### config.mk
export PLATFORM = ihp-sg13g2
export DESIGN_NAME = i2c_slave_ctrl
export DESIGN_NICKNAME = d
export VERILOG_FILES = /design/src/rtl/i2c_ctrl_pkg.sv /design/src/rtl/i2c_reg_file.sv /design/src/rtl/i2c_slave_ctrl.sv
export SDC_FILE = /design/constraint.sdc
export NUM_CORES = 1
export LEC_CHECK = 0
export BUFFER_PORTS_ARGS = -buffer_cell sg13g2_buf_2
export CAP_MARGIN = 30
export CORE_MARGIN = 18
export CORE_UTILIZATION = 50
export CTS_CLUSTER_SIZE = 4
export DETAILED_ROUTE_END_ITERATION = 10
export GPL_TIMING_DRIVEN = 0
export PLACE_DENSITY = 0.84
export SETUP_SLACK_MARGIN = 0.3
export SYNTH_ARGS = -nofsm -noshare
export SYNTH_HDL_FRONTEND = slang
export SYNTH_SLANG_ARGS = --single-unit
### constraint.sdc
create_clock -name clk -period 1.65 [get_ports clk]
set_input_delay 0.0825 -clock clk [delete_from_list [all_inputs] [get_ports clk]]
set_output_delay 0.0825 -clock clk [all_outputs]
set_load 0.02 [all_outputs]
### src/rtl/i2c_ctrl_pkg.sv
// Shared types and constants for the I2C slave controller and its register bank.
package i2c_ctrl_pkg;

  typedef enum logic [2:0] {
    ST_IDLE,
    ST_ADDR,
    ST_PTR,
    ST_WRITE,
    ST_RD_LOAD,
    ST_RD_WAIT,
    ST_IGNORE
  } state_t;

  localparam logic RW_WRITE = 1'b0;
  localparam logic RW_READ  = 1'b1;

  localparam logic [6:0] DEFAULT_DEV_ADDR = 7'h40;

endpackage

### src/rtl/i2c_reg_file.sv
// NUM_REGS x 8 register bank: one synchronous write port, combinational read,
// flattened view of every register for the LED/PWM logic.
module i2c_reg_file #(
  parameter  int unsigned NUM_REGS = 16,
  localparam int unsigned PTR_W    = $clog2(NUM_REGS)
) (
  input  logic                  clk,
  input  logic                  reset,
  input  logic                  we,
  input  logic [PTR_W-1:0]      waddr,
  input  logic [7:0]            wdata,
  input  logic [PTR_W-1:0]      raddr,
  output logic [7:0]            rdata,
  output logic [NUM_REGS*8-1:0] regs_flat
);

  logic [7:0] regs_q [NUM_REGS];
  logic [7:0] regs_d [NUM_REGS];

  always_comb begin
    regs_d = regs_q;
    if (we) regs_d[waddr] = wdata;
  end

  always_ff @(posedge clk) begin
    for (int unsigned i = 0; i < NUM_REGS; i++) begin
      regs_q[i] <= reset ? '0 : regs_d[i];
    end
  end

  always_comb begin
    rdata     = regs_q[raddr];
    regs_flat = '0;
    for (int unsigned i = 0; i < NUM_REGS; i++) begin
      regs_flat[8*i +: 8] = regs_q[i];
    end
  end

endmodule

### src/rtl/i2c_slave_ctrl.sv
// Byte-level I2C slave controller: address match, pointer load, auto-incrementing
// register writes and streamed register reads on top of the bus bit engine.
module i2c_slave_ctrl
  import i2c_ctrl_pkg::*;
#(
  parameter  logic [6:0]  DEV_ADDR = DEFAULT_DEV_ADDR,
  parameter  int unsigned NUM_REGS = 16,
  localparam int unsigned PTR_W    = $clog2(NUM_REGS)
) (
  input  logic                  clk,
  input  logic                  reset,
  input  logic                  bus_start,
  input  logic                  bus_stop,
  input  logic [7:0]            rx_data,
  input  logic                  rx_valid,
  input  logic                  tx_ready,
  output logic [7:0]            tx_data,
  output logic                  tx_req,
  output logic                  ack_req,
  output logic [NUM_REGS*8-1:0] regs_flat,
  output logic                  reg_wr_stb,
  output logic [PTR_W-1:0]      reg_wr_addr,
  output logic                  busy
);

  state_t           state_q, state_d;
  logic [PTR_W-1:0] ptr_q, ptr_d;
  logic [7:0]       tx_data_q, tx_data_d;
  logic             tx_req_q, tx_req_d;
  logic             ack_req_q, ack_req_d;
  logic             tx_ready_prev_q;
  logic             wr_en;
  logic [7:0]       rd_data;

  i2c_reg_file #(.NUM_REGS(NUM_REGS)) u_regs (
    .clk      (clk),
    .reset    (reset),
    .we       (wr_en),
    .waddr    (ptr_q),
    .wdata    (rx_data),
    .raddr    (ptr_q),
    .rdata    (rd_data),
    .regs_flat(regs_flat)
  );

  always_ff @(posedge clk) begin
    if (reset) begin
      state_q         <= ST_IDLE;
      ptr_q           <= '0;
      tx_data_q       <= '0;
      tx_req_q        <= 1'b0;
      ack_req_q       <= 1'b0;
      tx_ready_prev_q <= 1'b0;
    end else begin
      state_q         <= state_d;
      ptr_q           <= ptr_d;
      tx_data_q       <= tx_data_d;
      tx_req_q        <= tx_req_d;
      ack_req_q       <= ack_req_d;
      tx_ready_prev_q <= tx_ready;
    end
  end

  always_comb begin
    state_d   = state_q;
    ptr_d     = ptr_q;
    tx_data_d = tx_data_q;
    tx_req_d  = 1'b0;
    ack_req_d = 1'b0;
    wr_en     = 1'b0;
    // START outranks STOP, which outranks any byte arriving in the same cycle.
    if (bus_start) begin
      state_d = ST_ADDR;
    end else if (bus_stop) begin
      state_d = ST_IDLE;
    end else begin
      case (state_q)
        ST_ADDR: if (rx_valid) begin
          if (rx_data[7:1] == DEV_ADDR) begin
            ack_req_d = 1'b1;
            state_d   = (rx_data[0] == RW_READ) ? ST_RD_LOAD : ST_PTR;
          end else begin
            state_d = ST_IGNORE;
          end
        end
        ST_PTR: if (rx_valid) begin
          if (32'(rx_data) < NUM_REGS) begin
            ptr_d     = rx_data[PTR_W-1:0];
            ack_req_d = 1'b1;
            state_d   = ST_WRITE;
          end else begin
            state_d = ST_IGNORE;
          end
        end
        ST_WRITE: if (rx_valid) begin
          wr_en     = 1'b1;
          ack_req_d = 1'b1;
          ptr_d     = ptr_q + PTR_W'(1);
        end
        ST_RD_LOAD: if (tx_ready) begin
          tx_data_d = rd_data;
          tx_req_d  = 1'b1;
          ptr_d     = ptr_q + PTR_W'(1);
          state_d   = ST_RD_WAIT;
        end
        ST_RD_WAIT: if (tx_ready && !tx_ready_prev_q) begin
          state_d = ST_RD_LOAD;
        end
        default: ;
      endcase
    end
  end

  always_comb begin
    tx_data     = tx_data_q;
    tx_req      = tx_req_q;
    ack_req     = ack_req_q;
    reg_wr_stb  = wr_en & ~reset;
    reg_wr_addr = ptr_q;
    busy        = (state_q != ST_IDLE);
  end

endmodule
# --- Word level (Yosys, flattened, before mapping) ---
# Cells that the tools add are included.
totals:
  rom_bits: 0
  ram_bits: 0
  in_bits: 14
  mem_count: 0
  regBits: 146
  output_inout_bits: 144
  latchBits: 0
classes:
  n_reduce_logical: 13
  div_mod_pow: 0
  addsub: 1
  bitwise: 6
  magnitude_cmp: 3
  n_mux: 31
  mul: 0
  n_shift: 0
  n_eq_ne: 16
ops:
  columns: ["op", "count"]
  rows:
  - ["128-bit bitwise mux", 1]
  - ["8-bit binary-select mux with 4-bit select", 1]
  - ["8-bit demux with 4-bit select", 1]
  - ["8-bit two-way mux", 3]
  - ["3-bit two-way mux", 7]
  - ["4-bit two-way mux", 4]
  - ["4-bit != test, second input constant", 4]
  - ["2-bit != test, second input constant", 6]
  - ["3-bit case mux with 4 select lines", 1]
  - ["4-bit case mux with 3 select lines", 1]
  - ["1-bit two-way mux", 11]
  - ["5-bit AND reduction", 2]
  - ["8-bit by 5-bit < comparator with 1-bit output, second input constant", 1]
  - ["7-bit == test, second input constant", 1]
  - ["7-bit AND reduction", 1]
  - ["3-bit by 2-bit == test with 1-bit output, second input constant", 2]
  - ["3-bit == test, second input constant", 2]
  - ["3-bit nonzero test", 2]
  - ["6-bit nonzero test", 1]
  - ["5-bit greater-or-equal comparator, second input constant", 1]
  - ["5-bit by 1-bit < comparator with 1-bit output, second input constant", 1]
  - ["4-bit NOT with 5-bit output", 1]
  - ["4-bit by 1-bit adder with 4-bit output, second input constant", 1]
  - ["1-bit NOT", 4]
  - ["9 further kinds", 10]

# --- Longest topological paths before layout ---
# Gate-level depths: netlist (run 1).
logic_depth:
  depth_word: 6
  ltp_mapped: 8

# --- By module ---
# A second synthesis (run 1) with hierarchy kept.
hier_totals:
  hier_cells: 785
  hier_area_um2: 14229.7
modules_own_cells:
  columns: ["mod", "cells_per_inst", "area_each_um2", "instances"]
  rows:
  - ["i2c_reg_file", 655, 12301.0, 1]
  - ["i2c_slave_ctrl", 130, 1928.6, 1]

# --- Worst setup path after synthesis (run 1) ---
# No wires, ideal clock.
synth_path:
  path_type: "flip-flop to flip-flop"
  startpoint: "register ptr_q[0], in the netlist reg_wr_addr[0]"
  endpoint: "register tx_data_q[5], in the netlist tx_data[5]"
  path_slack_ps: 353
  synth_period_minus_slack_ps: 1297
  setup_time_ps: 125
  arrival_time_ps: 1172
  required_ps: 1525
  stages_incl_launch_ff: 6
  cell_sequence: "dfrbpq_1 buf_16 buf_1 mux4_1 a221oi_1 a21oi_1"
synth_via:
  elab_chain_len: 4
synth_lines:
  columns: ["element", "line_no", "source"]
  rows:
  - ["from (decl)", "i2c_slave_ctrl.sv:27", "logic [PTR_W-1:0] ptr_q, ptr_d;"]
  - ["from (signal assigned)", "i2c_slave_ctrl.sv:56", "ptr_q <= ptr_d;"]
  - ["4-bit NOT with 5-bit output (implied by the code)", "i2c_reg_file.sv:32", "rdata = regs_q[raddr];"]
  - ["8-bit binary-select mux with 4-bit select", "i2c_reg_file.sv:32", null]
  - ["8-bit two-way mux (implied by the code) (2 in series)", "i2c_reg_file.sv:32", null]
  - ["to (signal assigned)", "i2c_slave_ctrl.sv:57", "tx_data_q <= tx_data_d;"]
  - ["to (decl)", "i2c_slave_ctrl.sv:28", "logic [7:0] tx_data_q, tx_data_d;"]
# Every way passes these cells. The select of a mux whose other input is x is not followed.
# A chain may end at the register's enable or synchronous reset.

# --- Final worst setup path (run 1) ---
layout_path:
  startpoint: "register state_q[2]"
  endpoint: "register u_regs.regs_q (netlist bit u_regs.regs_flat[116])"
layout_via:
  elab_chain_len: 4
layout_lines:
  columns: ["element", "line_no", "source"]
  rows:
  - ["from (decl)", "i2c_slave_ctrl.sv:26", "state_t state_q, state_d;"]
  - ["from (signal assigned)", "i2c_slave_ctrl.sv:55", "state_q <= state_d;"]
  - ["3-bit by 2-bit == test with 1-bit output", "i2c_slave_ctrl.sv:77", "case (state_q)"]
  - ["1-bit two-way mux", "i2c_slave_ctrl.sv:77", null]
  - ["1-bit two-way mux", "i2c_slave_ctrl.sv:74", "end else if (bus_stop) begin"]
  - ["1-bit two-way mux", "i2c_slave_ctrl.sv:72", "if (bus_start) begin"]
  - ["to (signal, indexed assignment)", "i2c_reg_file.sv:27", "regs_q[i] <= reset ? '0 : regs_d[i];"]
  - ["to (decl)", "i2c_reg_file.sv:17", "logic [7:0] regs_q [NUM_REGS];"]
# Every way passes these cells.

==> results of run 1 <==
==> layer usage <==
layer,global-route usage [%],up-vias
Metal1,-,3613
Metal3,21.1,999
Metal4,3.25,60
Metal2,35.6,4356
Metal5,0.0750,-
==> layout by cell type (no fill, tap or decap), types with 6 or more instances in the layout <==
cell type        n
buf_1           81
nor2_1          10
a21oi_1         27
nand4_1          6
nand2_1         81
and2_1          27
buf_2          165
nor2b_1          7
o21ai_1         10
mux2_1          31
tiehi          146
dlygate4sd3_1   12
buf_8           78
inv_1           20
nand2_2        125
nand2b_1        26
dfrbpq_1       142
nand3_1         11
a22oi_1          8
buf_16          39
mux4_1          34
buf_4           17
a21oi_2         93
==> worst max-delay path, stage by stage, from the launching register on <==
cell and delay (ns):
dfrbpq_2 0.19, buf_8 0.08, buf_16 0.07, nand2b_2 0.11, buf_1 0.07, buf_1 0.07, nor4_2 0.16, buf_8 0.13
nand3_1 0.13, buf_4 0.15, nand2_1 0.10, a21oi_2 0.10
==> repair_timing <==
action | in CTS | in global routing
gates resized for setup | 98 | 284
endpoints found under the setup margin | 141 | 139
pin swaps | 20 | 113
setup buffers | 22 | 30
hold buffers | 12 | 0
endpoints found under the hold margin | 14 | 0
==> power by group through the flow <==
stage          Combinational (W)  Sequential (W)  Clock (W)
2_1_floorplan           0.000156         0.00484          0
3_3_place_gp            0.000224         0.00484          0
3_5_place_dp            0.000254         0.00484          0
4_1_cts                 0.000284         0.00480    0.00420
5_1_grt                 0.000373         0.00480    0.00445
6_report                0.000359         0.00480    0.00432
==> worst max path at each step <==
stage / depth (start not counted) / endpoint / slack, ns
after floorplan: 5 / tx_data[5] / 0.35
after global placement: 5 / tx_data[5] / 0.01
after detailed placement: 9 / tx_data[4] / -0.60
after CTS: 9 / u_regs.regs_flat[47] / 0.28
after global routing: 9 / u_regs.regs_flat[46] / 0.08
final: 11 / u_regs.regs_flat[116] / 0.15
==> through the flow <==
| stage | std cells | setup slack [ns] |
|---|---|---|
| final | 1250 | 0.148 |
| after detailed placement | 1123 | -0.596 |
| after global routing | 1250 | 0.0799 |
| after global placement | 1070 | 0.00983 |
| after CTS | 1220 | 0.284 |
| after floorplan | 920 | 0.353 |
==> area by class of cell <==
cell class	instances	share of cell area, %
buffer	77	6.97
inverter	7	0.186
sequential	146	33.3
timing repair buffer	267	14.6
clock inverter	14	0.355
clock buffer	49	7.00
multi-input combinational	544	32.6
tie	146	4.93
==> cells by family (layout without fill, tap and decap cells) <==
| kind of cell | Yosys count | in the layout | share of synthesized area, % |
|---|---|---|---|
| AND/OR/NAND/NOR | 332 | 332 | 19.3 |
| AO/OA/AOI/OAI | 146 | 146 | 9.73 |
| flip-flops | 146 | 146 | 50.1 |
| buffers and inverters | 84 | 414 | 7.64 |
| multiplexers | 66 | 66 | 13.2 |
| other | 1 | 146 | 0.0509 |
==> sequential cells by signal (all words and copies together) (netlist names) <==
| name | cells |
|---|---|
| tx_data | 8 |
| u_regs.regs_flat | 128 |
| reg_wr_addr | 4 |
| tx_ready_prev_q | 1 |
| state_q | 3 |
| ack_req | 1 |
| tx_req | 1 |
==> metrics.cfg, run 1 <==
[global_route]
grt_pass1_vias = 7711
grt_pass1_wl_mm = 65.2
grt_max_degree = 17
track_usage_pct = 14.5
grt_overflow = 0
antenna_found_initial = 0

[logic_synthesis]
synthCells = 775
ys_seq_area_share_pct = 50.1
synthMostInstantiatedCell = nand2_1
syn_avg_cell_area_um2 = 18.4
yosysUniqueCellTypes = 37
post_synth_instance_area_um2 = 14300
synthTopCellsByCount = nand2_1, dfrbpq_1, a21oi_1
synthFlopType = dfrbpq_1
synth_warnings = 1
synth_top_area_share_pct = 50.1
ys_ff_latch = 146
synth.largest_area_cell = dfrbpq_1
netlist_top_cells_area = dfrbpq_1, nand2_1, mux4_1, a21oi_1, mux2_1

[worst_hold_path]
hold_depth = 4
hold_path.class = in2reg
whs_endpoint = state_q[0]
hold_path.startpoint = reset

[route]
antenna_left = 0
via_count = 9028
drt-wirelength-per-cell_um = 45.4
drt-initial-drc-count = 1167
wl_metal2_mm = 23.6
first_pass_iters = 4
routed.top_layer = Metal5
dr_wl_metal3_mm = 22.4
via_per_inst = 7.22
drc = 0
dr_wl_metal4_mm = 10.2
routed_wl_mm = 56.7

[setup_path]
worstPathRequired_ns = 1.90
cp-start-kind = flop
critPathArrivalTime_ns = 1.75
rr_worst_depth = 11
rr_startpoint = state_q[2]
worstSetupPathType = reg2reg
rr_endpoint = u_regs.regs_flat[116]
ff2ff_setup_slack_ns = 0.15
end_kind = flop
path_max_fanout = 8
crit_path_start = state_q[2]

[cts]
htreeDepth = 5
cts_root_buf = buf_8
clock_latency_ns = 0.39
cts_tree = done
cts_buffers = 49
path_clk_slew_ns = 0.03
cts.sink_count = 146
clk_path_buf_depth = 3

[layout]
seqCellArea_um2 = 7160
finish.net_count = 1252
num-fill-cells = 917
multi_input_area_um2 = 7010
drive_above_1_share_pct = 43.6
antenna_cells = 0
area_growth_pct = 50.6
utilization_pct = 76.7
fin_area_um2 = 21500

[timing]
min_period_ns = 1.50
hold_violations = 0
rsz0062_at_grt = true
final_min_period_over_clock_period_pct = 91.1
finalSetupViolCount = 0
fin_hold_ws_ns = 0.0369
finClkSkew_ns = 0.0118
max_freq_mhz = 666
finalMaxSlewViolations = 0
setup_tns_ns = 0
maxSlewHeadroom_pct = 82.8
drv_fanout = 1
tightest_slew_ns = 0.432

[power]
swShare_pct = 17.6
pwr-share-comb_pct = 3.8
clock_power_share_pct = 45.6
p_per_area_nw_per_um2 = 441
total_power_w = 0.00948
p_leak_nw = 651
seq_power_share_pct = 50.6
p_int_w = 0.00781
power.switching_w = 0.00167
ir_drop_v = 0.00857

[floorplan]
die_height_um = 205
rows = 44
die-area_um2 = 42000
num_tap_cells = 0
ios = 158
core_um2 = 28000
die_x_um = 205
start_util_pct = 50.9

[job]
drv_cap = 0

[run_status]
outcome = complete, but fails checks
violations = fanout limit

[placed_design]
numPortBuffers = 150
hpwl_mm = 32.1
placed_area_um2 = 17100
globalplace.congestion = 0.503

Note: power is estimated with default switching activity, not from simulation.
==> inputs of run 2 (changes only) <==
clock period = 1.45 ns   (was 1.65 ns; I/O delays follow)
==> metrics.cfg, run 2 (synthesis gave the netlist of run 1 again) <==
[global_route]
grt_max_degree = 17  ; unchanged
track_usage_pct = 17.5  ; was 14.5%
grt_pass1_wl_mm = 77.6  ; was 65.2 mm
grt_overflow = 0  ; unchanged
grt_pass1_vias = 8499  ; was 7711
antenna_found_initial = 0  ; unchanged

[cts]
clock_latency_ns = 0.38  ; was 0.39 ns
path_clk_slew_ns = 0.03  ; about the same
cts.sink_count = 146  ; unchanged
clk_path_buf_depth = 3  ; unchanged
cts_tree = done  ; unchanged
cts_root_buf = buf_8  ; unchanged
cts_buffers = 49  ; unchanged
htreeDepth = 5  ; unchanged

[layout]
final_cell_mix = buf_2, nand2_2, tiehi, dfrbpq_1, a21oi_2  ; was buf_2, tiehi, dfrbpq_1, nand2_2, a21oi_2
num-fill-cells = 813  ; was 917
antenna_cells = 0  ; unchanged
area_growth_pct = 56.8  ; was 50.6%
largest_reg_flops = 128  ; unchanged
mostFrequentLayoutCell = buf_2  ; unchanged
drive_above_1_share_pct = 48.6  ; was 43.6%
finish.net_count = 1274  ; was 1252

[worst_hold_path]
hold_path.class = in2reg  ; unchanged

[setup_path]
cp-start-kind = flop  ; unchanged
critPathArrivalTime_ns = 1.76  ; was 1.75 ns
max_stage_delay_ns = 0.25  ; was 0.19 ns
endpoint = u_regs.regs_flat[16]  ; was u_regs.regs_flat[116]
rr_startpoint = reg_wr_addr[1]  ; was state_q[2]
crit_path_start = reg_wr_addr[1]  ; was state_q[2]
rr_endpoint = u_regs.regs_flat[16]  ; was u_regs.regs_flat[116]
cpMostUsedCell = buf_16
cp_num_cells = 9  ; was 11
worstSetupPathType = reg2reg  ; unchanged
cp_top_family = simple AND/OR/NAND/NOR gates  ; was buffers and inverters
ff2ff_setup_slack_ns = -0.08  ; was 0.15 ns
path_max_fanout = 8  ; unchanged
end_kind = flop  ; unchanged
crit_buf_inv = 5  ; was 6
worstPathRequired_ns = 1.69  ; was 1.90 ns
crit_chain = buf_16 > buf_16 > buf_1 > inv_1 > nor2_1 > and3_1 > buf_8 > nand2_1 > a21oi_2  ; was buf_8 > buf_16 > nand2b_2 > buf_1 > buf_1 > nor4_2 > buf_8 > nand3_1 > buf_4 > nand2_1 > a21oi_2
slowest_stage = nor2_1  ; was dfrbpq_2
rr_worst_depth = 9  ; was 11

[timing]
final_min_period_over_clock_period_pct = 105  ; was 91.1%
finalSetupViolCount = 28  ; was 0
tightest_slew_ns = 0.447  ; was 0.432 ns
rsz0062_at_grt = true  ; unchanged
hold_violations = 0  ; unchanged
finClkSkew_ns = 0.00982  ; was 0.0118 ns
finalMaxSlewViolations = 0  ; unchanged
drv_fanout = 1  ; unchanged
fin_hold_ws_ns = 0.0509  ; was 0.0369 ns
min_period_ns = 1.53  ; was 1.50 ns
maxSlewHeadroom_pct = 82.2  ; was 82.8%
max_freq_mhz = 656  ; was 666 MHz
finalWorstSetupSlack_ns = -0.0750  ; was 0.148 ns

[floorplan]
start_util_pct = 50.9  ; unchanged
num_tap_cells = 0  ; unchanged
die_height_um = 205  ; unchanged
rows = 44  ; unchanged
die-area_um2 = 42000  ; unchanged
ios = 158  ; unchanged
core_um2 = 28000  ; unchanged
die_x_um = 205  ; unchanged

[route]
routed_wl_mm = 62.4  ; was 56.7 mm
first_pass_iters = 6  ; was 4
via_per_inst = 7.43  ; was 7.22
drt-initial-drc-count = 1279  ; was 1167
via_count = 9446  ; was 9028
drc = 0  ; unchanged
antenna_left = 0  ; unchanged
drt-wirelength-per-cell_um = 49.0  ; was 45.4 µm

[placed_design]
numPortBuffers = 150  ; unchanged
globalplace.congestion = 0.508  ; was 0.503
hpwl_mm = 32.6  ; was 32.1 mm

[power]
pwr-share-comb_pct = 4.2  ; was 3.8%
p_per_area_nw_per_um2 = 487  ; was 441 nW/µm²
p_int_w = 0.00891  ; was 0.00781 W
power.switching_w = 0.00199  ; was 0.00167 W
total_power_w = 0.0109  ; was 0.00948 W
p_leak_nw = 628  ; was 651 nW
swShare_pct = 18.3  ; was 17.6%
seq_power_share_pct = 50.1  ; was 50.6%
clock_power_share_pct = 45.7  ; was 45.6%
ir_drop_v = 0.0160  ; was 0.00857 V

[run_status]
violations = fanout limit, setup timing  ; was fanout limit
outcome = complete, but fails checks  ; unchanged

[job]
drv_cap = 0  ; unchanged

==> run 2: cell types whose count changed in the layout (fill, tap and decap cells not counted), moves of 3 or more <==
cell / before / now
a21oi_1: 27 / 10
nor2b_1: 7 / 3
nand2_2: 125 / 158
buf_1: 81 / 85
buf_16: 39 / 47
nor2b_2: 3 / 7
a21oi_2: 93 / 110
dlygate4sd3_1: 12 / 15
buf_8: 78 / 87
nand2_1: 81 / 48
==> run 2: worst min-delay path by stage <==
stage / startpoint / end / slack [ns] / cells after the start
2_1_floorplan: tx_ready / tx_ready_prev_q / 0.16 / 1
3_3_place_gp: tx_ready / tx_ready_prev_q / 0.24 / 2
3_5_place_dp: tx_ready / tx_ready_prev_q / 0.25 / 2
4_1_cts: reset / u_regs.regs_flat[124] / 0.007 / 4
5_1_grt: reset / u_regs.regs_flat[124] / 0.03 / 4
6_report: bus_stop / state_q[2] / 0.05 / 4
==> run 2: tightest hold or removal path, stage by stage <==
cell and delay [ns]:
buf_2 0.07, or2_1 0.08, buf_2 0.12, nor3_2 0.05
==> run 2: power groups by stage <==
| stage | Clock (W) | Combinational [W] | Sequential [W] |
|---|---|---|---|
| floorplan | 0 | 0.000179 | 0.00551 |
| global placement | 0 | 0.000260 | 0.00551 |
| detailed placement | 0 | 0.000294 | 0.00551 |
| CTS | 0.00475 | 0.000368 | 0.00547 |
| global route | 0.00508 | 0.000466 | 0.00546 |
| finish | 0.00498 | 0.000453 | 0.00546 |
==> run 2: repair_timing <==
| item | 4_1_cts | 5_1_grt |
|---|---|---|
| hold endpoints to repair | 15 | 0 |
| hold buffers | 15 | 0 |
| gates resized for setup | 345 | 116 |
| setup buffers | 48 | 23 |
| endpoints found under the setup margin | 144 | 145 |
| pin swaps | 130 | 69 |
==> run 2: metrics by stage <==
stage               worst slack [ns]  cell area (µm²)  utilization [%]  setup TNS (ns)  std cells
finish                       -0.0750            22400             79.8          -0.637       1272
global placement             -0.0836            16800             59.8          -0.753       1070
global route                  -0.110            22400             79.8           -2.10       1272
CTS                           0.0511            21400             76.5               0       1249
detailed placement            -0.867            17100             61.2          -36.25       1123
floorplan                      0.235            15400                -               0        920
==> run 2: per-layer routing <==
layer	global-route usage [%]	routed length [µm]	vias to the layer above
Metal1	-	-	3643
Metal2	42.8	25200	4550
Metal3	24.7	24400	1144
Metal4	4.95	11700	109
Metal5	0.100	1010	-
==> run 2: area by class of cell <==
type                    count  area, µm²  area share (%)
multi-input cells         544       7260            32.4
flip-flops and latches    146       7160            32.0
repair buffers            289       3680            16.5
plain buffers              77       1590            7.10
clock buffers              49       1500            6.72
tie cells                 146       1060            4.74
clock inverters            14       76.2           0.341
inverters                   7       39.9           0.178
==> inputs of run 3 (changes only) <==
clock period = 1.8 ns   (was 1.45 ns; I/O delays follow)
==> metrics.cfg, run 3 (synthesis gave the netlist of run 1 again) <==
[run_status]
outcome = complete, but fails checks  ; unchanged
violations = fanout limit  ; was fanout limit, setup timing

[timing]
finalWorstSetupSlack_ns = 0.282  ; was -0.0750 ns
final_min_period_over_clock_period_pct = 84.3  ; was 105%
finClkSkew_ns = 0.00501  ; was 0.00982 ns
hold_violations = 0  ; unchanged
fin_hold_ws_ns = 0.0324  ; was 0.0509 ns
finalSetupViolCount = 0  ; was 28
setup_tns_ns = 0  ; was -0.637 ns
drv_fanout = 1  ; unchanged
maxSlewHeadroom_pct = 87.3  ; was 82.2%
rsz0062_at_grt = false  ; was true
max_freq_mhz = 659  ; was 656 MHz
min_period_ns = 1.52  ; was 1.53 ns
tightest_slew_ns = 0.318  ; was 0.447 ns
finalMaxSlewViolations = 0  ; unchanged

[route]
dr_wl_metal4_mm = 4.65  ; was 11.7 mm
via_per_inst = 6.42  ; was 7.43
antenna_left = 0  ; unchanged
drc = 0  ; unchanged
dr_wl_metal3_mm = 18.5  ; was 24.4 mm
wl_metal2_mm = 20.5  ; was 25.2 mm
routed_wl_mm = 43.8  ; was 62.4 mm
drt-initial-drc-count = 752  ; was 1279
via_count = 7758  ; was 9446
first_pass_iters = 5  ; was 6
drt-wirelength-per-cell_um = 36.2  ; was 49.0 µm

[power]
power.switching_w = 0.00139  ; was 0.00199 W
clock_power_share_pct = 45.3  ; was 45.7%
p_leak_nw = 699  ; was 628 nW
p_per_area_nw_per_um2 = 440  ; was 487 nW/µm²
p_int_w = 0.00715  ; was 0.00891 W
seq_power_share_pct = 51.5  ; was 50.1%
pwr-share-comb_pct = 3.2  ; was 4.2%
swShare_pct = 16.3  ; was 18.3%
ir_drop_v = 0.00646  ; was 0.0160 V

[global_route]
track_usage_pct = 13.4  ; was 17.5%
grt_pass1_vias = 7309  ; was 8499
grt_pass1_wl_mm = 60.4  ; was 77.6 mm
grt_overflow = 0  ; unchanged
grt_max_degree = 17  ; unchanged
antenna_found_initial = 0  ; unchanged

[setup_path]
cpMostUsedCell = buf_4  ; was buf_16
worstPathRequired_ns = 2.04  ; was 1.69 ns
ff2ff_setup_slack_ns = 0.28  ; was -0.08 ns
critPathArrivalTime_ns = 1.75  ; was 1.76 ns
crit_chain = buf_8 > buf_4 > nand2b_2 > nor3_2 > buf_2 > buf_1 > and3_1 > buf_4 > nand2_1 > a21oi_1  ; was buf_16 > buf_16 > buf_1 > inv_1 > nor2_1 > and3_1 > buf_8 > nand2_1 > a21oi_2
slowest_stage = nor3_2  ; was nor2_1
worstSetupPathType = reg2reg  ; unchanged
max_stage_delay_ns = 0.20  ; was 0.25 ns
path_max_fanout = 8  ; unchanged
cp-start-kind = flop  ; unchanged
end_kind = flop  ; unchanged

[layout]
largest_reg_flops = 128  ; unchanged
area_growth_pct = 36.1  ; was 56.8%
finish.net_count = 1211  ; was 1274
antenna_cells = 0  ; unchanged
mostFrequentLayoutCell = nand2_1  ; was buf_2
drive_above_1_share_pct = 25.1  ; was 48.6%
final_cell_mix = nand2_1, buf_2, tiehi, dfrbpq_1, a21oi_1  ; was buf_2, nand2_2, tiehi, dfrbpq_1, a21oi_2
fin_cells = 1209  ; was 1272
num-fill-cells = 1226  ; was 813
fin_area_um2 = 19400  ; was 22400 µm²

[placed_design]
hpwl_mm = 32.1  ; was 32.6 mm
placedCellCount = 1123  ; unchanged
dpl_worst_slack_ns = -0.446  ; was -0.867 ns
numPortBuffers = 150  ; unchanged
placed_area_um2 = 17100  ; about the same
globalplace.congestion = 0.503  ; was 0.508

[cts]
cts_root_buf = buf_8  ; unchanged
cts.sink_count = 146  ; unchanged
cts_tree = done  ; unchanged
clock_latency_ns = 0.37  ; was 0.38 ns
htreeDepth = 5  ; unchanged
clk_path_buf_depth = 3  ; unchanged
path_clk_slew_ns = 0.03  ; about the same
cts_buffers = 49  ; unchanged

[floorplan]
die_x_um = 205  ; unchanged
rows = 44  ; unchanged
die_height_um = 205  ; unchanged
start_util_pct = 50.9  ; unchanged
core_um2 = 28000  ; unchanged
die-area_um2 = 42000  ; unchanged
num_tap_cells = 0  ; unchanged
ios = 158  ; unchanged

[job]
drv_cap = 0  ; unchanged

[worst_hold_path]
hold_path.class = in2reg  ; unchanged

==> run 3: power by group through the flow <==
stage                     Sequential (W)  Combinational [W]  Clock, W
after floorplan                  0.00444           0.000143         0
after global placement           0.00444           0.000205         0
after detailed placement         0.00444           0.000233         0
after CTS                        0.00440           0.000251   0.00385
after global routing             0.00440           0.000290   0.00400
final                            0.00440           0.000271   0.00387
==> run 3: final cells by class <==
class                   count  area [µm²]  area share [%]
plain buffers              77        1220            6.28
clock buffers              49        1500            7.75
clock inverters            14        76.2           0.393
inverters                   7        38.1           0.196
multi-input cells         544        6060            31.2
flip-flops and latches    146        7160            36.9
tie cells                 146        1060            5.46
repair buffers            226        2290            11.8
==> run 3: what timing repair did <==
action / CTS / global route
setup endpoints to repair: 130 / 99
pin swaps: 10 / 13
hold endpoints to repair: 14 / 0
setup buffers: 9 / 3
hold buffers: 11 / 0
resized for setup: 48 / 42
==> run 3: path summary, 6_finish.rpt <==
path                            startpoint              endpoint  cells after the start
worst max register to register  state_q[2]  u_regs.regs_flat[23]                     10
worst max-delay path            state_q[2]  u_regs.regs_flat[23]                     10
worst min-delay path            rx_data[7]               ack_req                      4
worst min register to register  tx_data[2]            tx_data[2]                      2
==> run 3: routing by layer <==
metal / up-vias / share of wire (%) / GRT usage, %
Metal1: 3534 / - / -
Metal2: 3656 / 47 / 33.4
Metal3: 538 / 42 / 20.1
Metal4: 30 / 11 / 1.55
Metal5: - / 0.46 / 0.0667
==> run 3: through the flow <==
stage,total power [W],utilization [%]
global route,0.00869,69.3
global placement,0.00464,59.5
finish,0.00854,69.3
floorplan,0.00458,-
CTS,0.00850,68.4
detailed placement,0.00467,60.9
==> run 3: critical path, delay by kind of cell (launching register included) <==
family / cells / cell delay (ns)
compound gates: 1 / 0.12
buf+inv: 5 / 0.52
flops: 1 / 0.19
simple gates: 4 / 0.53
